$ cat src/rtl/deserializer_stream.sv
// Assembles NUM_WORDS words into one frame, with a valid/ready hold register, sticky overflow and flush.
// Optional inter-word timeout enabled by defining DESER_TIMEOUT_EN.
module deserializer_stream #(
  parameter int unsigned WIDTH          = 8,
  parameter int unsigned NUM_WORDS      = 4,
  parameter bit          LITTLE_ENDIAN  = 1'b1,
  parameter int unsigned TIMEOUT_CYCLES = 4340
) (
  input  logic                               clk,
  input  logic                               i_reset,
  input  logic [WIDTH-1:0]                   i_data,
  input  logic                               i_dv,
  input  logic                               i_endian_ovr,
  input  logic                               i_little_endian,
  input  logic                               i_flush,
  output logic [WIDTH*NUM_WORDS-1:0]         o_data,
  output logic                               o_dv,
  input  logic                               i_ready,
  output logic                               o_busy,
  output logic [$clog2(NUM_WORDS+1)-1:0]     o_word_count,
  output logic                               o_overflow,
  input  logic                               i_clear_overflow,
  output logic                               o_timeout
);

  localparam int unsigned CW = $clog2(NUM_WORDS + 1);
  localparam int unsigned FW = WIDTH * NUM_WORDS;

  typedef enum logic {IDLE, ASSEMBLE} state_e;

  state_e          state_q, state_d;
  logic [CW-1:0]   count_q, count_d;
  logic [FW-1:0]   asm_q, asm_d;
  logic [FW-1:0]   out_q, out_d;
  logic [FW-1:0]   frame;
  logic            endian_q, endian_d;
  logic            dv_q, dv_d;
  logic            ovf_q, ovf_d;
  logic            cur_le;
  logic            complete;
  logic            tmo_fire;
  int unsigned     pos;

`ifdef DESER_TIMEOUT_EN
  localparam int unsigned TW = $clog2(TIMEOUT_CYCLES + 1);

  logic [TW-1:0] idle_q, idle_d;
  logic          timeout_q;

  // An arriving word on the expiry cycle wins over the timeout.
  always_comb begin
    idle_d   = '0;
    tmo_fire = 1'b0;
    if (state_q == ASSEMBLE && !i_flush && !i_dv) begin
      if (idle_q == TW'(TIMEOUT_CYCLES - 1)) tmo_fire = 1'b1;
      else                                   idle_d   = idle_q + 1'b1;
    end
  end

  always_ff @(posedge clk or negedge i_reset) begin
    if (!i_reset) begin
      idle_q    <= '0;
      timeout_q <= 1'b0;
    end else begin
      idle_q    <= idle_d;
      timeout_q <= tmo_fire;
    end
  end

  assign o_timeout = timeout_q;
`else
  assign tmo_fire  = 1'b0;
  assign o_timeout = 1'b0;
`endif

  always_comb begin
    state_d  = state_q;
    count_d  = count_q;
    asm_d    = asm_q;
    endian_d = endian_q;
    out_d    = out_q;
    dv_d     = dv_q;
    ovf_d    = ovf_q;
    complete = 1'b0;

    // Endianness is taken live only for the first word, then frozen for the frame.
    cur_le = (state_q == IDLE) ? (i_endian_ovr ? i_little_endian : LITTLE_ENDIAN) : endian_q;
    pos    = cur_le ? 32'(count_q) : (NUM_WORDS - 1 - 32'(count_q));
    frame  = asm_q;
    frame[pos*WIDTH +: WIDTH] = i_data;

    if (i_flush || tmo_fire) begin
      count_d = '0;
      asm_d   = '0;
    end else if (i_dv) begin
      if (state_q == IDLE) endian_d = cur_le;
      if (count_q == CW'(NUM_WORDS - 1)) begin
        complete = 1'b1;
        count_d  = '0;
        asm_d    = '0;
      end else begin
        count_d = count_q + 1'b1;
        asm_d   = frame;
      end
    end

    if (complete && (!dv_q || i_ready)) begin
      out_d = frame;
      dv_d  = 1'b1;
    end else if (dv_q && i_ready) begin
      dv_d = 1'b0;
    end

    if (i_clear_overflow)                 ovf_d = 1'b0;
    if (complete && dv_q && !i_ready)     ovf_d = 1'b1;

    state_d = (count_d == '0) ? IDLE : ASSEMBLE;
  end

  always_ff @(posedge clk or negedge i_reset) begin
    if (!i_reset) begin
      state_q  <= IDLE;
      count_q  <= '0;
      asm_q    <= '0;
      endian_q <= LITTLE_ENDIAN;
      out_q    <= '0;
      dv_q     <= 1'b0;
      ovf_q    <= 1'b0;
    end else begin
      state_q  <= state_d;
      count_q  <= count_d;
      asm_q    <= asm_d;
      endian_q <= endian_d;
      out_q    <= out_d;
      dv_q     <= dv_d;
      ovf_q    <= ovf_d;
    end
  end

  assign o_data       = out_q;
  assign o_dv         = dv_q;
  assign o_busy       = (count_q != '0);
  assign o_word_count = count_q;
  assign o_overflow   = ovf_q;

endmodule

$ cat config.mk
export PLATFORM = ihp-sg13g2
export DESIGN_NAME = deserializer_stream
export DESIGN_NICKNAME = d
export VERILOG_FILES = /design/src/rtl/deserializer_stream.sv
export SDC_FILE = /design/constraint.sdc
export NUM_CORES = 1
export LEC_CHECK = 0
export BUFFER_PORTS_ARGS = -buffer_cell sg13g2_buf_1
export CAP_MARGIN = 25
export CORE_ASPECT_RATIO = 1.75
export CORE_MARGIN = 22
export CORE_UTILIZATION = 25
export CTS_CLUSTER_DIAMETER = 100
export DETAILED_ROUTE_END_ITERATION = 10
export PLACE_DENSITY = 0.49
export SLEW_MARGIN = 25
export SYNTH_ARGS = -nofsm -noshare
export SYNTH_HDL_FRONTEND = slang
export SYNTH_SLANG_ARGS = --single-unit
$ cat constraint.sdc
create_clock -name clk -period 3.2 [get_ports clk]
set_clock_uncertainty 0.05 [all_clocks]
set_input_delay 0.32 -clock clk [delete_from_list [all_inputs] [get_ports clk]]
set_output_delay 0.32 -clock clk [all_outputs]
set_load 0.005 [all_outputs]
### Word-level counts from Yosys, hierarchy flattened

Index checks and enable logic that the tools add are counted.

* $add $sub $neg: 3
* eq/ne operators: 1
* shifts and indexed selects: 2
* muxes and demuxes: 18
* bitwise operators: 2
* reductions and logical operators: 13

Operators by type and width (number)
* $mux W32: 3
* $neg A32 Y34: 1
* $shift A8 B34 Y32 const A: 1
* $shiftx A8 B34 Y32: 1
* $bwmux W32: 1
* $mux W29: 1
* $mux W1: 10
* $mux W3: 3
* $reduce_bool A2 Y1: 3
* $logic_and A1 B1 Y1: 4
* $sub A2 B3 Y4 const A: 1
* $add A3 B1 Y3 const B: 1
* $eq A3 B2 Y1 const B: 1
* $logic_not A3 Y1: 1
* $reduce_and A3 Y1: 1
* $reduce_bool A3 Y1: 1
* $logic_not A1 Y1: 2
* $not A1 Y1: 2
* $logic_or A1 B1 Y1: 1

* bits in registers: 71
* bits of input ports: 16
* output and inout port bits: 39
* logic and storage cells: 46

### Depth between registers and ports, before layout

Gate-level depths: netlist (run 1).

* word-level depth: 9
* mapped depth: 7
* gate-level depth less buffers: 5

### Worst setup path after synthesis (run 1)

No wires, ideal clock.

* path kind: input-to-reg
* start: input i_little_endian
* end: register out_q[0] (netlist: o_data[0])
* library setup time: 0.122 ns
* arrival: 1.192 ns
* required time: 3.028 ns
* path slack: 1.836 ns
* stages: 6
* path buffers: 1
* path through: nand2b_2 > o21ai_1 > mux2_1 > buf_8 > mux2_1 > mux2_1

* cells in the longest elaborated chain, start to end: 6
* elaborated cells on any way between the ends: 7
* classes of those cells: add/sub: 1; shift: 2; mux: 4

RTL lines
* from (decl): RTL line 14 `input logic i_little_endian,`
* $mux W1 (*) (2 in a row): RTL line 87 `cur_le = (state_q == IDLE) ? (i_endian_ovr ? i_little_endian : LITTLE_ENDIAN) : endian_q;`
* $mux W29 (*): RTL line 88 `pos = cur_le ? 32'(count_q) : (NUM_WORDS - 1 - 32'(count_q));`
* $neg A32 Y34 (*): RTL line 90 `frame[pos*WIDTH +: WIDTH] = i_data;`
* $shiftx A8 B34 Y32 or $shift A8 B34 Y32 (tied branches): RTL line 90
* $bwmux W32 (*): RTL line 90
* to (signal assigned): RTL line 134 `out_q <= out_d;`
* to (decl): RTL line 34 `logic [FW-1:0] out_q, out_d;`

Every way passes the cells marked *; elsewhere a longest branch is shown, timed or not.
A chain may end at the register's enable or synchronous reset.

### Worst setup path in the final report (run 1)

* start: register count_q[2] (netlist: o_word_count[2])
* end: register out_q[27] (netlist: o_data[27])

* cells in the longest elaborated chain, start to end: 5
* elaborated cells on any way between the ends: 11
* classes of those cells: add/sub: 2; eq/ne: 1; shift: 2; mux: 5; reduce/logical: 1

RTL lines
* from (decl): RTL line 32 `logic [CW-1:0] count_q, count_d;`
* from (signal assigned): RTL line 131 `count_q <= count_d;`
* $sub A2 B3 Y4 or $eq A3 B2 Y1 (tied branches): RTL line 88, 97
* $mux W29 or $mux W1 (tied branches): RTL line 88, 97
* $neg A32 Y34 or $mux W1 (tied branches): RTL line 90, 95
* $shiftx A8 B34 Y32 (tied with other cells): RTL line 90
* $bwmux W32 or $logic_and A1 B1 Y1 (tied branches): RTL line 90, 107

Parallel ways exist; a longest one is shown, timed or not.

==> qor.yml, run 1 <==
number_of_rows_in_the_core_area: 53
cts_buffer_depth: 2
netlist.top_cell.by_area: "dfrbpq_1"
drtPass1Iterations: 4
grt_setup_unrepaired: "false"
worst_r2r_path_depth: 8
timing_hold_violations_final: 0
count_of_hold_buffers_inserted_by_post_cts_repair: 0
synthesis.area_per_instance_sq_um: 21.2
clock_sinks: 71
yosys_warnings: 1
timing.hold.ws_ps: 178
critical_path_arrival_ps: 1850
synth.net_count: 294
worst_slew_pin_slew_ps: 467
route.detailed.vias_per_inst: 5.91
rrSetupSlack_ps: 1480
synthesis.instances: 278
cts.htree.levels: 4
fillerInstances: 1528
floorplan.initialDensity_pct: 25.4
grt_start_max_net_pins: 17
remaining_drc_errors: 0
cts_root_buffer: "buf_8"
peakVddDrop_v: 0.00324
synthesis.area_sq_mm: 0.00590
drt_iter0_drc: 60
final_area_sq_mm: 0.00709
cap_viol_max_count: 0
proportion_of_layout_cells_with_a_drive_suffix_above_1_pct: 7.67
routed-wl-metal4_um: 193
ff_latch_area_sq_mm: 0.00348
layout_worst_path_cycle_share_pct: 53.8
grt_pass1_vias: 2336
cts_tree: "built"
synth-main-ff-cell: "dfrbpq_1"
number_of_i_o_pins: 55
timing.critical_path.required_ps: 3330
violations_in_the_final_reports: "fanout limit"
reg2reg_from: "o_word_count[2]"
route.metal3.wl_mm: 4.62
worst_slew_margin_rel_pct: 81.4
cts_setup_buffers: 0
synth.top_cells.by_area: "dfrbpq_1 59%, mux2_1 16%, a21o_1 4.3%"
finalSetupViolCount: 0
yosysMostFrequentCell: "dfrbpq_1"
hp-class: "primary input to flop"
number_of_antenna_violations_at_the_first_check_in_global_routing: 0
netlist-cell-type-count: 25
status: "finished with violations"
number_of_buffers_created_by_cts: 17
route.vias.total: 2158
portBuffers: 53
rr_endpoint: "o_data[27]"
endpoint_kind: "flop"
grt_overflow: 0
dpl-instance-area_sq_mm: 0.00629
hold_start: "i_clear_overflow"
design.die.area_sq_mm: 0.0396
route.antenna.remaining_nets: 0
clkLatencyLatePin_ps: 290
utilization_pct: 30.6
dp.final_hpwl_mm: 8.74
timing_max_transition_violations_final: 0
timing.fmax_mhz: 580
fin_setup_tns_ps: 0
final.min_clock_period_ps: 1720
holdPathEnd: "o_overflow"
chipWidth_um: 160
cts.repair.resized: 0
synth_top_cell_area_share_pct: 59.0
n_antenna_cell: 0
finalNetCount: 374
wirelength_metal2_mm: 6.39
detail_route.wl_per_cell_um: 30.7
die_y_um: 247
grt_use_total_pct: 4.10
synthToLayoutAreaGrowth_pct: 20.3
yosysSeqAreaShare_pct: 59.0
area_occupied_by_multi_input_gates_sq_mm: 0.00216
power_density_mw_per_mm2: 356
worst-setup-path-type: "flop to flop"
crit_path_max_fanout: 8
drv_fanout: 1
clkTransAtPathRegs_ps: 30
critPathLaunchType: "flop"
hold-path-cell-count: 3
gp_congestion: 0.493
wire_length_of_the_first_global_routing_pass_mm: 17.2
p_leak_nw: 1040
route.final.wire_length_mm: 11.2
fp.coreArea_sq_mm: 0.0232
tap_cells: 0
synthTopCellsByCount: "71 x dfrbpq_1, 52 x mux2_1, 23 x nand2b_1"
postSynthRegisterBits: 71
[critical path, cell delays in order, from the launching register on]
cell      delay (ps)
dfrbpq_1         210
nor2b_1          210
nand2b_2         190
nor2_2           110
nand2_2          130
buf_1            160
buf_1            160
buf_1            220
mux2_1           180
[worst max path at each step]
| stage | endpoint | start | cells past startpoint |
|---|---|---|---|
| after floorplan | o_data[0] | i_little_endian | 6 |
| final | o_data[27] | o_word_count[2] | 8 |
| after detailed placement | o_data[22] | i_dv | 9 |
| after global routing | o_data[27] | o_word_count[2] | 8 |
| after CTS | o_data[27] | o_word_count[2] | 8 |
| after global placement | o_data[22] | i_dv | 9 |
[flip-flops by register name (all words and copies together), names as in the netlist]
| register | count |
|---|---|
| state_q | 1 |
| o_overflow | 1 |
| o_data | 32 |
| o_dv | 1 |
| endian_q | 1 |
| asm_q | 32 |
| o_word_count | 3 |
[power breakdown]
part	total [mW]	switching (mW)	internal, mW
clock network	1.05	0.296	0.755
registers	1.30	0.0205	1.28
logic	0.175	0.0900	0.0847
total	2.52	0.406	2.12
[metal layers]
metal   vias up  track usage (%)  part of all wire, %
Metal5        -                0               0.0089
Metal4        2           0.0802                  1.7
Metal3       24             5.88                   41
Metal2      967             11.0                   57
Metal1     1165                -                    -
[stage by stage]
step           power, mW  std cells  setup slack [ps]
6_report            2.52        365              1480
5_1_grt             2.61        365              1340
4_1_cts             2.55        365              1460
3_5_place_dp        1.49        339              1180
3_3_place_gp        1.49        339              1260
2_1_floorplan       1.42        278              1840
[logic make-up after synthesis]
kind of cell | share of synthesized area (%)
flip-flops | 59.0
buffers and inverters | 4.25
XOR/XNOR | 0.492
AO/OA/AOI/OAI | 9.85
multiplexers | 17.0
AND/OR/NAND/NOR | 9.29
other | 0.123
[cell usage in the layout, fill, tap and decap left out, types with 2 or more instances in the layout]
cell type,netlist,layout
a21o_1,20,20
a21oi_1,17,17
buf_1,6,75
buf_16,0,16
dfrbpq_1,71,71
inv_1,19,28
mux2_1,52,52
mux2_2,3,3
nand2_1,20,20
nand2b_1,23,23
nand2b_2,2,2
nor2_1,4,4
nor2_2,3,3
nor3_1,2,2
nor4_2,2,2
o21ai_1,19,19
[layout make-up]
class	count	area share, %
clock buffer	17	10.6
clock inverter	9	0.691
inverter	19	1.46
multi-input combinational	173	30.5
sequential	71	49.0
tie	1	0.102
timing repair buffer	75	7.67
No activity file was read; power rests on OpenSTA's default activity.
==> inputs of run 2 (changes only) <==
clock period = 1.8 ns   (was 3.2 ns; I/O delays follow)
==> run 2 against run 1 <==
The run still ends with fanout limit unresolved. Final cell count increased by 1.1%. Routed wire length increased by 5.6%. Clock-buffer cell count unchanged. Register-to-register slack got worse by 1100 ps. Sequential power increased by 78%. Setup slack got worse by 1100 ps. Combinational power increased by 78%. Largest cell class unchanged. Largest power group unchanged. Highest routed layer is now Metal4.
==> qor.yml, run 2 (same netlist as run 1, synthesis figures left out) <==
status: "finished with violations"
violations_in_the_final_reports: "fanout limit"
timing_max_transition_violations_final: 0  # unchanged
remaining_drc_errors: 0  # unchanged
cts_root_buffer: "buf_8"
clock_sinks: 71  # unchanged
hold-path-cell-count: 3  # unchanged
hold_start: "i_clear_overflow"
number_of_rows_in_the_core_area: 53  # unchanged
route.detailed.vias_per_inst: 6.00  # +1.4%
cts_setup_buffers: 0  # unchanged
die_y_um: 247  # unchanged
critical_path_arrival_ps: 1530  # -320 ps
gp_congestion: 0.496  # +0.61%
number_of_buffers_created_by_cts: 17  # unchanged
timing.fmax_mhz: 709  # +22%
grt_overflow: 0  # unchanged
p_leak_nw: 1040  # -0.34%
hp-class: "primary input to flop"
endpoint_kind: "flop"
worst_slew_pin_slew_ps: 419  # -48.0 ps
holdPathEnd: "o_overflow"
layout_worst_path_cycle_share_pct: 78.3  # +24 points
drt_iter0_drc: 100  # +67%
rr_endpoint: "o_data[7]"
fp.coreArea_sq_mm: 0.0232  # unchanged
final.min_clock_period_ps: 1410  # -313 ps
count_of_hold_buffers_inserted_by_post_cts_repair: 0  # unchanged
number_of_antenna_violations_at_the_first_check_in_global_routing: 0  # unchanged
tap_cells: 0  # unchanged
peakVddDrop_v: 0.0101  # +210%
cts.repair.resized: 0  # unchanged
grt_pass1_vias: 2375  # +1.7%
cts.htree.levels: 4  # unchanged
critPathLaunchType: "flop"
fin_setup_tns_ps: 0  # unchanged
cts_tree: "built"
worst_slew_margin_rel_pct: 83.3  # +1.9 points
drv_fanout: 1  # unchanged
proportion_of_layout_cells_with_a_drive_suffix_above_1_pct: 7.59  # -0.083 points
reg2reg_from: "state_q"
dp.final_hpwl_mm: 9.03  # +3.3%
rrSetupSlack_ps: 390  # -1090 ps
wire_length_of_the_first_global_routing_pass_mm: 17.9  # +4.3%
grt_start_max_net_pins: 17  # unchanged
final_common_cell: "buf_1"
finalNetCount: 378  # +1.1%
highest_count_cells_in_the_layout_ignoring_fill_and_taps: "79 x buf_1, 71 x dfrbpq_1, 52 x mux2_1, 28 x inv_1, 23 x nand2b_1"
finalSetupViolCount: 0  # unchanged
floorplan.initialDensity_pct: 25.4  # unchanged
chipWidth_um: 160  # unchanged
grt_setup_unrepaired: "false"
crit_path_max_fanout: 8  # unchanged
worst-setup-path-type: "flop to flop"
n_antenna_cell: 0  # unchanged
route.antenna.remaining_nets: 0  # unchanged
clkLatencyLatePin_ps: 290  # about the same
timing.critical_path.required_ps: 1920  # -1410 ps
totalPowerFinal_mw: 4.51  # +79%
cap_viol_max_count: 0  # unchanged
worst_r2r_path_depth: 4  # -4
route.vias.total: 2213  # +2.5%
grt_use_total_pct: 4.30  # +0.21 points
synthToLayoutAreaGrowth_pct: 20.8
clkTransAtPathRegs_ps: 30  # about the same
cts_buffer_depth: 2  # unchanged
route.final.wire_length_mm: 11.8  # +5.6%
design.die.area_sq_mm: 0.0396  # unchanged
detail_route.wl_per_cell_um: 32.1  # +4.5%
portBuffers: 53  # unchanged
timing_hold_violations_final: 0  # unchanged
drtPass1Iterations: 4  # unchanged
number_of_i_o_pins: 55  # unchanged
utilization_pct: 30.7  # +0.13 points
power_density_mw_per_mm2: 633  # +78%
## run 2: power by group
part           internal (mW)  switching (mW)
combinational          0.152           0.161
clock                   1.34           0.545
sequential              2.27          0.0361
## run 2: critical path, stage by stage, from the launching register on
cell	delay [ps]
dfrbpq_1	210
o21ai_1	330
mux2_1	360
mux2_1	220
mux2_1	110
## run 2: worst max-delay path by stage
stage	startpoint	end	slack (ps)	depth (start not counted)
CTS	state_q	o_data[7]	380	4
global placement	i_little_endian	o_data[7]	300	6
detailed placement	i_little_endian	o_data[4]	260	6
global route	state_q	o_data[7]	290	4
finish	state_q	o_data[7]	390	4
floorplan	i_little_endian	o_data[0]	580	6
## run 2: final cells by class
class | count | area [sq um]
clock buffer | 17 | 749
tie | 1 | 7.26
timing repair buffer | 79 | 573
clock inverter | 9 | 49.0
sequential | 71 | 3480
inverter | 19 | 103
fill | 1544 | 16100
multi-input combinational | 173 | 2160
## run 2: metal layers
| layer | wire, um | vias to the layer above | track usage (%) |
|---|---|---|---|
| Metal4 | 137 | 0 | 0 |
| Metal1 | - | 1182 | - |
| Metal3 | 4940 | 23 | 6.24 |
| Metal2 | 6760 | 1008 | 11.6 |
| Metal5 | 0 | - | 0 |
## run 2: metrics by stage
stage,area [sq um],worst slack (ps),cells,hold WS (ps)
floorplan,5900,576,278,212
global placement,6320,301,343,232
detailed placement,6320,265,343,237
CTS,7120,378,369,15.4
global route,7120,288,369,25.0
finish,7120,390,369,27.6
